$ cat src/rtl/incdec_arbiter.sv
// Purpose: NREQ counters sharing one inc/dec unit, granted round-robin, with priority direct loads.
// Latency: a step granted in cycle N updates its counter at that edge; done_* report it in cycle N+1.
// Backpressure: req_ready is a one-hot grant; it is zero while paused, and the loaded requester is skipped.
module incdec_arbiter #(
    parameter int NREQ = 4,
    parameter int W    = 8,
    parameter int SAT  = 0
) (
    input  logic                      clk,
    input  logic                      rst,
    input  logic [NREQ-1:0]           req_valid,
    input  logic [NREQ-1:0]           req_up,
    output logic [NREQ-1:0]           req_ready,
    input  logic                      load_valid,
    input  logic [$clog2(NREQ)-1:0]   load_idx,
    input  logic [W-1:0]              load_val,
    input  logic                      pause,
    output logic [NREQ*W-1:0]         cnt_flat,
    output logic                      done_valid,
    output logic [$clog2(NREQ)-1:0]   done_id,
    output logic [W-1:0]              done_val,
    output logic                      sat_hit
);
    localparam int IW = $clog2(NREQ);

    typedef enum logic [1:0] {IDLE, GRANT, HOLD} state_t;

    state_t          state_q, state_d;
    logic [IW-1:0]   rr_ptr_q, rr_ptr_d;
    logic [W-1:0]    cnt_q [NREQ];
    logic [W-1:0]    cnt_d [NREQ];
    logic [IW-1:0]   done_id_q, done_id_d;
    logic [W-1:0]    done_val_q, done_val_d;
    logic            sat_hit_q, sat_hit_d;

    logic [NREQ-1:0] elig;
    logic            found;
    logic [IW-1:0]   gidx;
    logic            grant;
    logic [W-1:0]    cur;
    logic [W-1:0]    nxt;
    logic            up;
    logic            clamp;

    // Round-robin search from rr_ptr over requesters not blocked by a same-cycle load.
    always_comb begin
        int            j;
        logic [IW-1:0] jj;
        elig  = '0;
        found = 1'b0;
        gidx  = '0;
        for (int i = 0; i < NREQ; i++) begin
            elig[i] = req_valid[i] && !(load_valid && (load_idx == IW'(i)));
        end
        for (int k = 0; k < NREQ; k++) begin
            j = int'(rr_ptr_q) + k;
            if (j >= NREQ) begin
                j = j - NREQ;
            end
            jj = IW'(j);
            if (!found && elig[jj]) begin
                found = 1'b1;
                gidx  = jj;
            end
        end
    end

    // Control state and grant: pause wins over any eligible request; reset suppresses grants.
    always_comb begin
        state_d   = IDLE;
        grant     = 1'b0;
        req_ready = '0;
        if (pause) begin
            state_d = HOLD;
        end else if (found) begin
            state_d = GRANT;
        end
        if (!rst && (state_d == GRANT)) begin
            grant           = 1'b1;
            req_ready[gidx] = 1'b1;
        end
    end

    // Shared inc/dec unit: wraps modulo 2^W, or clamps at the rails when SAT is set.
    always_comb begin
        cur   = cnt_q[gidx];
        up    = req_up[gidx];
        clamp = (SAT != 0) && (up ? (&cur) : (cur == '0));
        if (clamp) begin
            nxt = cur;
        end else if (up) begin
            nxt = cur + W'(1);
        end else begin
            nxt = cur - W'(1);
        end
    end

    // Next-state for counters, pointer and completion report; a load never targets the granted counter.
    always_comb begin
        cnt_d      = cnt_q;
        rr_ptr_d   = rr_ptr_q;
        done_id_d  = done_id_q;
        done_val_d = done_val_q;
        sat_hit_d  = 1'b0;
        if (load_valid) begin
            cnt_d[load_idx] = load_val;
        end
        if (grant) begin
            cnt_d[gidx] = nxt;
            rr_ptr_d    = (gidx == IW'(NREQ - 1)) ? '0 : gidx + IW'(1);
            done_id_d   = gidx;
            done_val_d  = nxt;
            sat_hit_d   = clamp;
        end
    end

    // State registers with synchronous reset that also discards any same-cycle grant or load.
    always_ff @(posedge clk) begin
        if (rst) begin
            state_q    <= IDLE;
            rr_ptr_q   <= '0;
            done_id_q  <= '0;
            done_val_q <= '0;
            sat_hit_q  <= 1'b0;
            for (int i = 0; i < NREQ; i++) begin
                cnt_q[i] <= '0;
            end
        end else begin
            state_q    <= state_d;
            rr_ptr_q   <= rr_ptr_d;
            done_id_q  <= done_id_d;
            done_val_q <= done_val_d;
            sat_hit_q  <= sat_hit_d;
            for (int i = 0; i < NREQ; i++) begin
                cnt_q[i] <= cnt_d[i];
            end
        end
    end

    // A registered GRANT state is exactly the cycle after a step, so it doubles as the done pulse.
    assign done_valid = (state_q == GRANT);
    assign done_id    = done_id_q;
    assign done_val   = done_val_q;
    assign sat_hit    = sat_hit_q;

    for (genvar g = 0; g < NREQ; g++) begin : g_flat
        assign cnt_flat[g*W +: W] = cnt_q[g];
    end
endmodule

$ cat config.mk
export PLATFORM = ihp-sg13g2
export DESIGN_NAME = incdec_arbiter
export DESIGN_NICKNAME = d
export VERILOG_FILES = /design/src/rtl/incdec_arbiter.sv
export SDC_FILE = /design/constraint.sdc
export NUM_CORES = 1
export LEC_CHECK = 0
export BUFFER_PORTS_ARGS = -buffer_cell sg13g2_buf_1
export CELL_PAD_IN_SITES_DETAIL_PLACEMENT = 0
export CELL_PAD_IN_SITES_GLOBAL_PLACEMENT = 2
export CORE_MARGIN = 20
export CORE_UTILIZATION = 41
export CTS_BUF_LIST = sg13g2_buf_4 sg13g2_buf_8
export DETAILED_ROUTE_END_ITERATION = 7
export PLACE_DENSITY_LB_ADDON = 0.1
export SETUP_SLACK_MARGIN = 0.2
export SLEW_MARGIN = 20
export SYNTH_ARGS = -nofsm -noshare
export SYNTH_HDL_FRONTEND = slang
export SYNTH_SLANG_ARGS = --single-unit
$ cat constraint.sdc
create_clock -name clk -period 5.2 [get_ports clk]
set_input_delay 0.52 -clock clk [delete_from_list [all_inputs] [get_ports clk]]
set_output_delay 0.52 -clock clk [all_outputs]
set_load 0.005 [all_outputs]
Word level (Yosys, flattened, before mapping):

Cells that the tools add are included.

* bits in registers: 46
* input port bits: 22
* logic and storage cells: 105
* output and inout bits: 48

* bitwise operators: 2
* muxes and demuxes: 41
* equality and inequality tests: 6
* reductions and logical operators: 24
* magnitude comparators: 14
* $add $sub $neg: 10

Operators by type and width (count)
* $bwmux 32: 2
* $mux 32: 2
* $mux 8: 5
* $demux 8 s2: 2
* $mux 2: 10
* $bmux 8 s2: 1
* $ge 3x3->1 const B: 5
* $logic_and 1x1->1: 15
* $lt 2x3->1 const B: 5
* $mux 1: 12
* $bmux 1 s2: 5
* $add 8x1->8 const B: 1
* $logic_not 1->1: 8
* $sub 2x1->2 const B: 4
* $sub 8x1->8 const B: 1
* $add 2x2->3 const B: 2
* $eq 2x1->1 const B: 3
* $eq 2x2->1 const B: 3
* $lt 3x1->1 const B: 2
* $not 2->3: 2
* $mux 4: 1
* $add 2x1->3 const B: 1
* $ge 2x3->1 const B: 1
* $add 2x1->2 const B: 1
* other kinds (3): 3

Longest topological paths before layout:

Gate-level depths: netlist (run 1).

* depth after elaboration: 24
* mapped depth: 14
* mapped depth without buffers: 11

Worst setup path after synthesis (run 1):

Ideal clock, no wire load.

* path kind: input to output
* from: in load_idx[1]
* to: out req_ready[3]
* path buffers: 5
* setup slack: 2.879 ns
* required time: 4.680 ns
* stages: 11
* data arrival time: 1.801 ns
* path through: buf_16 -> nand3b_1 -> buf_4 -> a21oi_1 -> nor3_1 -> a221oi_1 -> buf_8 -> buf_2 -> inv_1 -> nor3_2 -> buf_1

* cells in the longest elaborated chain, start to end: 21
* elaborated cells between the ends (all ways): 48

Ends and longest elaborated chain
* start, declared: line 15 `input logic [$clog2(NREQ)-1:0] load_idx,`
* $eq 2x1->1, or another cell as far along: line 53 `elig[i] = req_valid[i] && !(load_valid && (load_idx == IW'(i)));`
* $logic_and 1x1->1: line 53
* $logic_not 1->1: line 53
* $logic_and 1x1->1: line 53
* $bmux 1 s2: line 61 `if (!found && elig[jj]) begin`
* $mux 1 (implied by the code): line 61
* $mux 1: line 61
* $logic_not 1->1: line 61
* [5 not listed]
* $logic_not 1->1: line 61
* $logic_and 1x1->1: line 61
* $mux 2 or $mux 1 (tied branches): line 61
* $lt 2x3->1 (implied by the code), or another cell as far along: line 80 `req_ready[gidx] = 1'b1;`
* $logic_and 1x1->1 (implied by the code) or $mux 2 (tied branches): line 80, 73
* $mux 1 (implied by the code) or $eq 2x1->1 (tied branches): line 80, 78
* $demux 1 s2 or $logic_and 1x1->1 (tied branches): line 80, 78
* $mux 4 (*): line 78 `if (!rst && (state_d == GRANT)) begin`
* end, declared: line 13 `output logic [NREQ-1:0] req_ready,`

Mark *: on every way between the ends. The rest lies on a longest branch, timed or not. The select of a mux whose other input is x is not followed.

Worst setup path in the final report (run 1):

* from: in load_idx[1]
* to: out req_ready[2]

Same word-level chain as after synthesis.

==> results.sh, run 1 <==
export IMPL_worstMarginPinSlew_ns=0.5520
export IMPL_io_pins=70
export IMPL_ff2ff_setup_slack_ns=2.68
export IMPL_multiInputGateArea_um2=2928
export IMPL_criticalPathCategory="in -> out"
export IMPL_synth_mux_area_frac=0.1711
export IMPL_rr_startpoint="rr_ptr_q[0]"
export IMPL_drc_errors=0
export IMPL_start_util=0.4212
export IMPL_yosys_area_share_simple=0.1964
export IMPL_max_clock_path_buffers=2
export IMPL_gp_congestion=0.4961
export IMPL_setup_viol=0
export IMPL_yosysWarnings=1
export IMPL_status="finished clean"
export IMPL_final_common_cell="buf_1"
export IMPL_insertion_delay_ns=0.24
export IMPL_synth_compound_area_frac=0.1389
export IMPL_maxCapViolCount=0
export IMPL_reg2reg_to="cnt_flat[12]"
export IMPL_grt_pass1_wl_um=19780
export IMPL_drv_fanout=0
export IMPL_seq_area_um2=2253
export IMPL_hold_buffers=0
export IMPL_numClockSinks=46
export IMPL_arrival_ns=2.45
export IMPL_die_x_um=156.1
export IMPL_finalHoldViolations=0
export IMPL_synth_seq_area_share=0.4079
export IMPL_layout_common_cells="buf_1 (96), dfrbpq_1 (46), tiehi (46)"
export IMPL_synthXorXnorAreaFrac=0.02365
export IMPL_vias_per_cell=5.929
export IMPL_wire_per_inst_um=28.88
export IMPL_crit_required_ns=4.68
export IMPL_use_metal3=0.1246
export IMPL_startpoint="load_idx[1]"
export IMPL_grt_pass1_vias=2859
export IMPL_worstSetupEndpointType="primary output"
export IMPL_p_leak_nw=438.9
export IMPL_core_um2=13120
export IMPL_drtPass1Iterations=4
export IMPL_use_metal4=0.0007648
export IMPL_skew_ns=0.009569
export IMPL_place_detailed_hpwl_um=10240
export IMPL_grtUsagemetal2=0.1755
export IMPL_slew_violations=0
export IMPL_fin_crit_sh=0.5708
export IMPL_reg2regPathDepth=10
export IMPL_antenna_found_initial=0
export IMPL_port_buffers=68
export IMPL_tap_cells=0
export IMPL_ys_seq_elements=46
export IMPL_grt_max_degree=9
export IMPL_numCtsBuffers=9
export IMPL_h_tree_depth=3
export IMPL_cts_resized=0
export IMPL_grt_total_usage=0.07375
export IMPL_slew_limit_headroom=0.7799
export IMPL_clockRootBuffer="buf_4"
export IMPL_min_path_type="reg -> reg"
export IMPL_ir_drop_mv=1.543
export IMPL_vias=2668
export IMPL_dieArea_um2=24360
export IMPL_cp_max_fo=8
export IMPL_route_antenna_remaining_nets=0
export IMPL_synthCells=319
export IMPL_fmax_mhz=336.9
export IMPL_synth_comb_area_leader="simple AND/OR/NAND/NOR gates"
export IMPL_cts_post_setup_buffers_inserted=0
export IMPL_grt_overflow_total=0
export IMPL_diodes=0
export IMPL_fp_dieH_um=156.1
export IMPL_fill_cells=803
export IMPL_powerDensity_nw_per_um2=140.5
export IMPL_syn_area_um2=5525
export IMPL_finalWirelength_um=13000
export IMPL_finalPower_mw=0.9016
export IMPL_clk_pin_slew_worst_paths_ns=0.04
export IMPL_final_layout_size_suffix_gt1_frac=0.07333
export IMPL_endpoint="req_ready[2]"
export IMPL_post_route_min_period_ns=2.968
export IMPL_tns_ns=0
export IMPL_top_usage_layer="Metal2"
export IMPL_cts_tree="built"
export IMPL_yosysUniqueCellTypes=39
export IMPL_dr_first_iter_drc_count=163
export IMPL_startpoint_type="primary input"
export IMPL_areaGrowthSynthToFinish_pct=16.12
export IMPL_fin_nets=472
export IMPL_rows=30
export IMPL_syn_avg_cell_area_um2=17.32
export IMPL_rsz0062_at_grt="false"
-- cells in the mapped netlist --
master,instances,area (um2)
nor3_2,1,16.33
buf_4,2,29.03
nand3b_1,8,101.6
nor4_2,2,43.55
dfrbpq_1,46,2253
o21ai_1,34,308.4
buf_2,2,18.14
or2_1,3,27.22
tiehi,1,7.258
or2_2,4,43.55
nand2b_2,2,29.03
nor3_1,7,63.50
nand2_2,1,10.89
nand2b_1,5,45.36
xor2_1,5,72.58
and4_2,1,16.33
nor2_1,23,166.9
inv_1,10,54.43
a221oi_1,5,72.58
mux2_1,18,326.6
nand2_1,14,101.6
buf_1,12,87.09
a21oi_1,30,272.2
or3_2,1,14.52
buf_16,1,45.36
and2_1,9,81.65
buf_8,4,94.35
and4_1,2,29.03
mux4_1,11,419.1
nand3_1,15,136.1
or3_1,1,12.70
xnor2_1,4,58.06
mux2_2,10,199.6
a22oi_1,7,75.94
nor2b_2,2,25.40
nor2b_1,9,81.65
a21o_1,3,38.10
tielo,1,7.258
and3_1,3,38.10
-- sequential cells by signal, summed over array words and instances, names as in the netlist --
signal,count
cnt_flat,32
done_val,8
done_id,2
rr_ptr_q,2
state_q,2
-- worst max-delay path, cell delays in order --
cell and delay, ns:
buf_1 0.07, buf_1 0.18, nand3b_1 0.20, a21oi_1 0.11
nor3_1 0.05, a221oi_1 0.48, buf_1 0.33, buf_1 0.20
nor3_1 0.17, buf_1 0.12
-- metrics by stage --
stage	instances	hold WS [ns]	cell area, um2	utilization	setup WS, ns
CTS	450	0.2942	6416	0.4891	2.235
global route	450	0.3135	6416	0.4891	2.029
detailed placement	439	0.2815	6274	0.4783	2.051
global placement	439	0.2759	6274	0.4783	2.079
finish	450	0.2876	6416	0.4891	2.232
floorplan	364	0.2746	5851	-	2.879
-- power breakdown --
group          internal (mW)  total (mW)  switching (mW)
sequential             0.520       0.535          0.0154
clock                 0.0650       0.149          0.0839
combinational          0.101       0.217           0.116
-- cells by family (layout without fill, tap and decap cells) --
group / after synthesis / in the layout
buffers and inverters: 31 / 117
flip-flops: 46 / 46
AND/OR/NAND/NOR: 113 / 113
multiplexers: 39 / 39
XOR/XNOR: 9 / 9
AO/OA/AOI/OAI: 79 / 79
other: 2 / 47
-- how the worst min path moves through the flow --
stage          depth (start not counted)          end   startpoint
4_1_cts                                2  done_val[3]  done_val[3]
5_1_grt                                2  done_val[3]  done_val[3]
6_report                               2  done_val[3]  done_val[3]
2_1_floorplan                          2  done_val[2]  done_val[2]
3_5_place_dp                           2  done_val[5]  done_val[5]
3_3_place_gp                           2  done_val[2]  done_val[2]
-- layout make-up --
| cell class | count | area share |
|---|---|---|
| clock buffers | 9 | 0.02036 |
| clock inverters | 2 | 0.001697 |
| inverters | 10 | 0.008484 |
| multi-input cells | 240 | 0.4564 |
| flip-flops and latches | 46 | 0.3512 |
| tie cells | 47 | 0.05317 |
| repair buffers | 96 | 0.1086 |
-- routing by layer --
layer | up-vias | routed length [um]
Metal5 | - | 0
Metal4 | 0 | 292
Metal3 | 47 | 6207
Metal2 | 1208 | 6495
Metal1 | 1413 | -
Note: power is estimated with default switching activity, not from simulation.
==> run 2: changes to the inputs <==
- CORE_UTILIZATION: 41 -> 38
- clock period: 5.2 -> 2.8 ns (I/O delays scaled with it)
==> run 2 against run 1 <==
  * Total power rose by 85%
  * Count of clock-buffer cells in the layout did not move
  * Combinational power rose by 86%
  * Clock power rose by 83%
  * Largest power group unchanged
  * Cell count rose by 1.3%
==> results.sh, run 2 (synthesized netlist as in run 1, its figures left out) <==
export IMPL_criticalPathCategory="in -> reg"
export IMPL_wire_per_inst_um=29.00
export IMPL_setup_viol=0
export IMPL_multiInputGateArea_um2=2928
export IMPL_utilization=0.4597
export IMPL_core_um2=14060
export IMPL_path_cells="buf_1 -> buf_1 -> nand2b_2 -> a221oi_1 -> nor2b_2 -> mux4_1 -> nor4_2 -> a22oi_1 -> xor2_1 -> a21oi_1"
export IMPL_worstSetupEndpointType="flip-flop"
export IMPL_gp_congestion=0.4975
export IMPL_critPathBufInv=2
export IMPL_p_leak_nw=493.3
export IMPL_slew_limit_headroom=0.7743
export IMPL_tap_cells=0
export IMPL_status="finished clean"
export IMPL_vias_per_cell=5.882
export IMPL_slew_violations=0
export IMPL_final_cells=456
export IMPL_drtPass1Iterations=4
export IMPL_finalHoldViolations=0
export IMPL_largest_reg_flops=32
export IMPL_cp_common_cell="buf_1"
export IMPL_grt_pass1_wl_um=20080
export IMPL_dp_cells=445
export IMPL_max_clock_path_buffers=2
export IMPL_fin_nets=478
export IMPL_final_common_cell="buf_1"
export IMPL_cts_post_setup_buffers_inserted=0
export IMPL_numCtsBuffers=9
export IMPL_grt_pass1_vias=2744
export IMPL_drv_fanout=0
export IMPL_route_antenna_remaining_nets=0
export IMPL_crit_required_ns=2.91
export IMPL_rsz0062_at_grt="false"
export IMPL_insertion_delay_ns=0.24
export IMPL_final_layout_size_suffix_gt1_frac=0.07895
export IMPL_dr_wl_metal4_um=375
export IMPL_post_route_min_period_ns=2.383
export IMPL_seq_area_um2=2253
export IMPL_cts_tree="built"
export IMPL_drc_errors=0
export IMPL_tns_ns=0
export IMPL_startpoint_type="primary input"
export IMPL_fin_crit_sh=0.8511
export IMPL_rows=31
export IMPL_grt_overflow_total=0
export IMPL_cts_resized=0
export IMPL_io_pins=70
export IMPL_diodes=0
export IMPL_arrival_ns=2.50
export IMPL_vias=2682
export IMPL_start_util=0.3929
export IMPL_port_buffers=68
export IMPL_clockRootBuffer="buf_4"
export IMPL_dieArea_um2=25790
export IMPL_antenna_found_initial=0
export IMPL_crit_path_top_delay_cell="mux4_1"
export IMPL_numClockSinks=46
export IMPL_h_tree_depth=3
export IMPL_dr_first_iter_drc_count=128
export IMPL_fmax_mhz=419.6
export IMPL_finalWirelength_um=13230
export IMPL_cp_max_fo=8
export IMPL_cpLargestDelayFamily="simple AND/OR/NAND/NOR gates"
export IMPL_maxCapViolCount=0
export IMPL_fill_cells=875
export IMPL_powerDensity_nw_per_um2=258.4
export IMPL_min_path_type="in -> reg"
export IMPL_fp_dieH_um=160.6
export IMPL_cp_slowest_stage_delay_ns=0.41
export IMPL_worstMarginPinSlew_ns=0.5660
export IMPL_routedLengthmetal2_um=6711
export IMPL_layout_common_cells="buf_1 (99), dfrbpq_1 (46), tiehi (46)"
export IMPL_whs_ns=0.2293
export IMPL_skew_ns=0.008183
export IMPL_ff2ff_setup_slack_ns=0.53
export IMPL_place_detailed_hpwl_um=10470
export IMPL_grt_max_degree=9
export IMPL_wl_metal3_um=6138
export IMPL_grt_total_usage=0.07029
export IMPL_hold_buffers=0
export IMPL_areaGrowthSynthToFinish_pct=17.01
export IMPL_die_x_um=160.6
export IMPL_ir_drop_mv=2.372
export IMPL_clk_pin_slew_worst_paths_ns=0.05
==> run 2: final timing paths <==
check | startpoint | end | cells past startpoint
min | pause | state_q[1] | 2
max reg2reg | rr_ptr_q[1] | cnt_flat[23] | 9
max | load_idx[0] | cnt_flat[23] | 10
min reg2reg | done_val[5] | done_val[5] | 2
==> run 2: stage by stage <==
stage,power [mW],instance area (um2),setup WS [ns]
6_report,1.671,6465,0.4170
5_1_grt,1.754,6465,0.2903
4_1_cts,1.688,6465,0.4336
3_5_place_dp,1.413,6323,0.1922
3_3_place_gp,1.412,6323,0.1679
2_1_floorplan,1.300,5851,0.8116
==> run 2: layer usage <==
layer   share of wire  global-route usage
Metal5              0                   0
Metal4          0.028                   0
Metal3           0.46              0.1139
Metal2           0.51              0.1742
==> run 2: area by class of cell <==
class / count / area share
flip-flops and latches: 46 / 0.3486
clock inverters: 2 / 0.001684
inverters: 10 / 0.008420
repair buffers: 102 / 0.1154
clock buffers: 9 / 0.02021
tie cells: 47 / 0.05276
multi-input cells: 240 / 0.4530
==> run 2: worst register-to-register path, stage by stage (launching register included) <==
cell and delay [ns]:
dfrbpq_1 0.22, nand2b_1 0.11, a22oi_1 0.07, a221oi_1 0.23, nor2b_2 0.35, mux4_1 0.41
nor4_2 0.24, a22oi_1 0.21, xor2_1 0.21, a21oi_1 0.10
==> run 2: report_power, final <==
part,internal (mW),switching (mW)
registers,0.966,0.0290
clock network,0.120,0.152
logic,0.190,0.213
total,1.28,0.394
==> run 3: changes to the inputs <==
- CORE_UTILIZATION: 38 -> 41
- clock period: 2.8 -> 2.75 ns (I/O delays scaled with it)
==> run 3 against run 2 <==
  * Sequential share of layout area rose by 0.12 points
  * Design area is 0.34% lower
  * Total power rose by 2.0%
  * Die area fell by 5.5%
  * Count of clock-buffer cells in the layout unchanged
  * Register-to-register slack about the same
  * Clock skew about the same
  * Flip-flop and latch count did not move
  * Largest power group unchanged
  * Critical path depth is 2 higher
  * Setup slack improved by 0.0059 ns
  * Sequential power about the same
  * Combinational power increased by 1%
==> results.sh, run 3 (synthesized netlist as in run 1, its figures left out) <==
export IMPL_status="finished clean"
export IMPL_criticalPathCategory="in -> reg"
export IMPL_slew_violations=0
export IMPL_final_common_cell="buf_1"
export IMPL_maxCapViolCount=0
export IMPL_dr_first_iter_drc_count=166
export IMPL_drc_errors=0
export IMPL_cts_tree="built"
export IMPL_use_metal4=0
export IMPL_cp_slowest_stage_delay_ns=0.34
export IMPL_hold_buffers=0
export IMPL_dr_wl_metal4_um=191
export IMPL_fin_crit_sh=0.8462
export IMPL_skew_ns=0.008182
export IMPL_fill_cells=807
export IMPL_grtUsagemetal2=0.1803
export IMPL_place_detailed_hpwl_um=10240
export IMPL_finalHoldViolations=0
export IMPL_gp_congestion=0.4959
export IMPL_arrival_ns=2.45
export IMPL_insertion_delay_ns=0.24
export IMPL_finalWirelength_um=12810
export IMPL_grt_max_degree=9
export IMPL_max_clock_path_buffers=2
export IMPL_worstSetupEndpointType="flip-flop"
export IMPL_critPathBufInv=3
export IMPL_numCtsBuffers=9
export IMPL_vias=2663
export IMPL_top_usage_layer="Metal2"
export IMPL_p_leak_nw=437.5
export IMPL_final_layout_size_suffix_gt1_frac=0.07947
export IMPL_fp_dieH_um=156.1
export IMPL_tap_cells=0
export IMPL_startpoint_type="primary input"
export IMPL_crit_path_top_delay_cell="mux4_1"
export IMPL_min_path_type="in -> reg"
export IMPL_wire_per_inst_um=28.29
export IMPL_drv_fanout=0
export IMPL_routedLengthmetal2_um=6402
export IMPL_cp_max_fo=7
export IMPL_cpLargestDelayFamily="compound AO/OA/AOI/OAI gates"
export IMPL_worstMarginPinSlew_ns=0.4943
export IMPL_drtPass1Iterations=4
export IMPL_grt_overflow_total=0
export IMPL_dieArea_um2=24360
export IMPL_fin_nets=475
export IMPL_use_metal3=0.1265
export IMPL_setup_viol=0
export IMPL_io_pins=70
export IMPL_powerDensity_nw_per_um2=264.4
export IMPL_rsz0062_at_grt="false"
export IMPL_finalPower_mw=1.704
export IMPL_core_um2=13120
export IMPL_start_util=0.4212
export IMPL_largest_reg_flops=32
export IMPL_areaGrowthSynthToFinish_pct=16.62
export IMPL_wl_metal3_um=6219
export IMPL_h_tree_depth=3
export IMPL_cp_common_cell="buf_1"
export IMPL_rows=30
export IMPL_vias_per_cell=5.879
export IMPL_grt_pass1_wl_um=20140
export IMPL_numClockSinks=46
export IMPL_tns_ns=0
export IMPL_diodes=0
export IMPL_layout_common_cells="buf_1 (97), dfrbpq_1 (46), tiehi (46)"
export IMPL_slew_limit_headroom=0.8028
export IMPL_grt_pass1_vias=2864
export IMPL_fmax_mhz=429.7
export IMPL_antenna_found_initial=0
export IMPL_cts_resized=0
export IMPL_clk_pin_slew_worst_paths_ns=0.05
export IMPL_path_cells="buf_1 -> buf_1 -> and2_1 -> o21ai_1 -> a221oi_1 -> nand2b_2 -> buf_2 -> mux4_1 -> and3_1 -> a22oi_1 -> xor2_1 -> a21oi_1"
export IMPL_clockRootBuffer="buf_4"
export IMPL_cts_post_setup_buffers_inserted=0
export IMPL_route_antenna_remaining_nets=0
export IMPL_grt_total_usage=0.07516
export IMPL_post_route_min_period_ns=2.327
export IMPL_port_buffers=68
export IMPL_utilization=0.4911
export IMPL_ir_drop_mv=2.334
export IMPL_whs_ns=0.1904
export IMPL_die_x_um=156.1
export IMPL_crit_required_ns=2.87
-- run 3: cell count changes in the layout (fill, tap and decap cells not counted) --
cell   before  now
buf_1      99   97
buf_2       3    2
inv_1      12   11
inv_2       0    1
-- run 3: metal layers --
metal,share of wire,vias to the layer above
Metal5,0,-
Metal4,0.015,0
Metal3,0.49,30
Metal2,0.50,1211
Metal1,-,1422
-- run 3: power breakdown --
part	switching, mW	internal, mW
Sequential	0.0301	0.983
Clock	0.158	0.123
Combinational	0.216	0.192
-- run 3: final timing paths --
| check | endpoint | cells after the start | slack (ns) | from |
|---|---|---|---|---|
| hold / removal | state_q[1] | 2 | 0.19 | pause |
| setup / recovery | cnt_flat[23] | 12 | 0.42 | load_idx[1] |
| setup reg to reg | cnt_flat[23] | 9 | 0.52 | rr_ptr_q[1] |
| hold reg to reg | done_val[4] | 2 | 0.29 | done_val[4] |
-- run 3: area by class of cell --
cell class / instances / area (um2) / share of cell area
clock buffers: 9 / 130.6 / 0.02028
flip-flops and latches: 46 / 2253 / 0.3498
multi-input cells: 240 / 2928 / 0.4545
tie cells: 47 / 341.1 / 0.05294
clock inverters: 2 / 10.89 / 0.001690
repair buffers: 99 / 722.1 / 0.1121
inverters: 10 / 56.25 / 0.008730
-- run 3: through the flow --
step / cell area (um2) / cells / setup WS [ns]
after floorplan: 5851 / 364 / 0.7666
after global placement: 6298 / 442 / 0.1905
after detailed placement: 6298 / 442 / 0.1690
after CTS: 6439 / 453 / 0.3728
after global routing: 6443 / 453 / 0.2275
final: 6443 / 453 / 0.4229
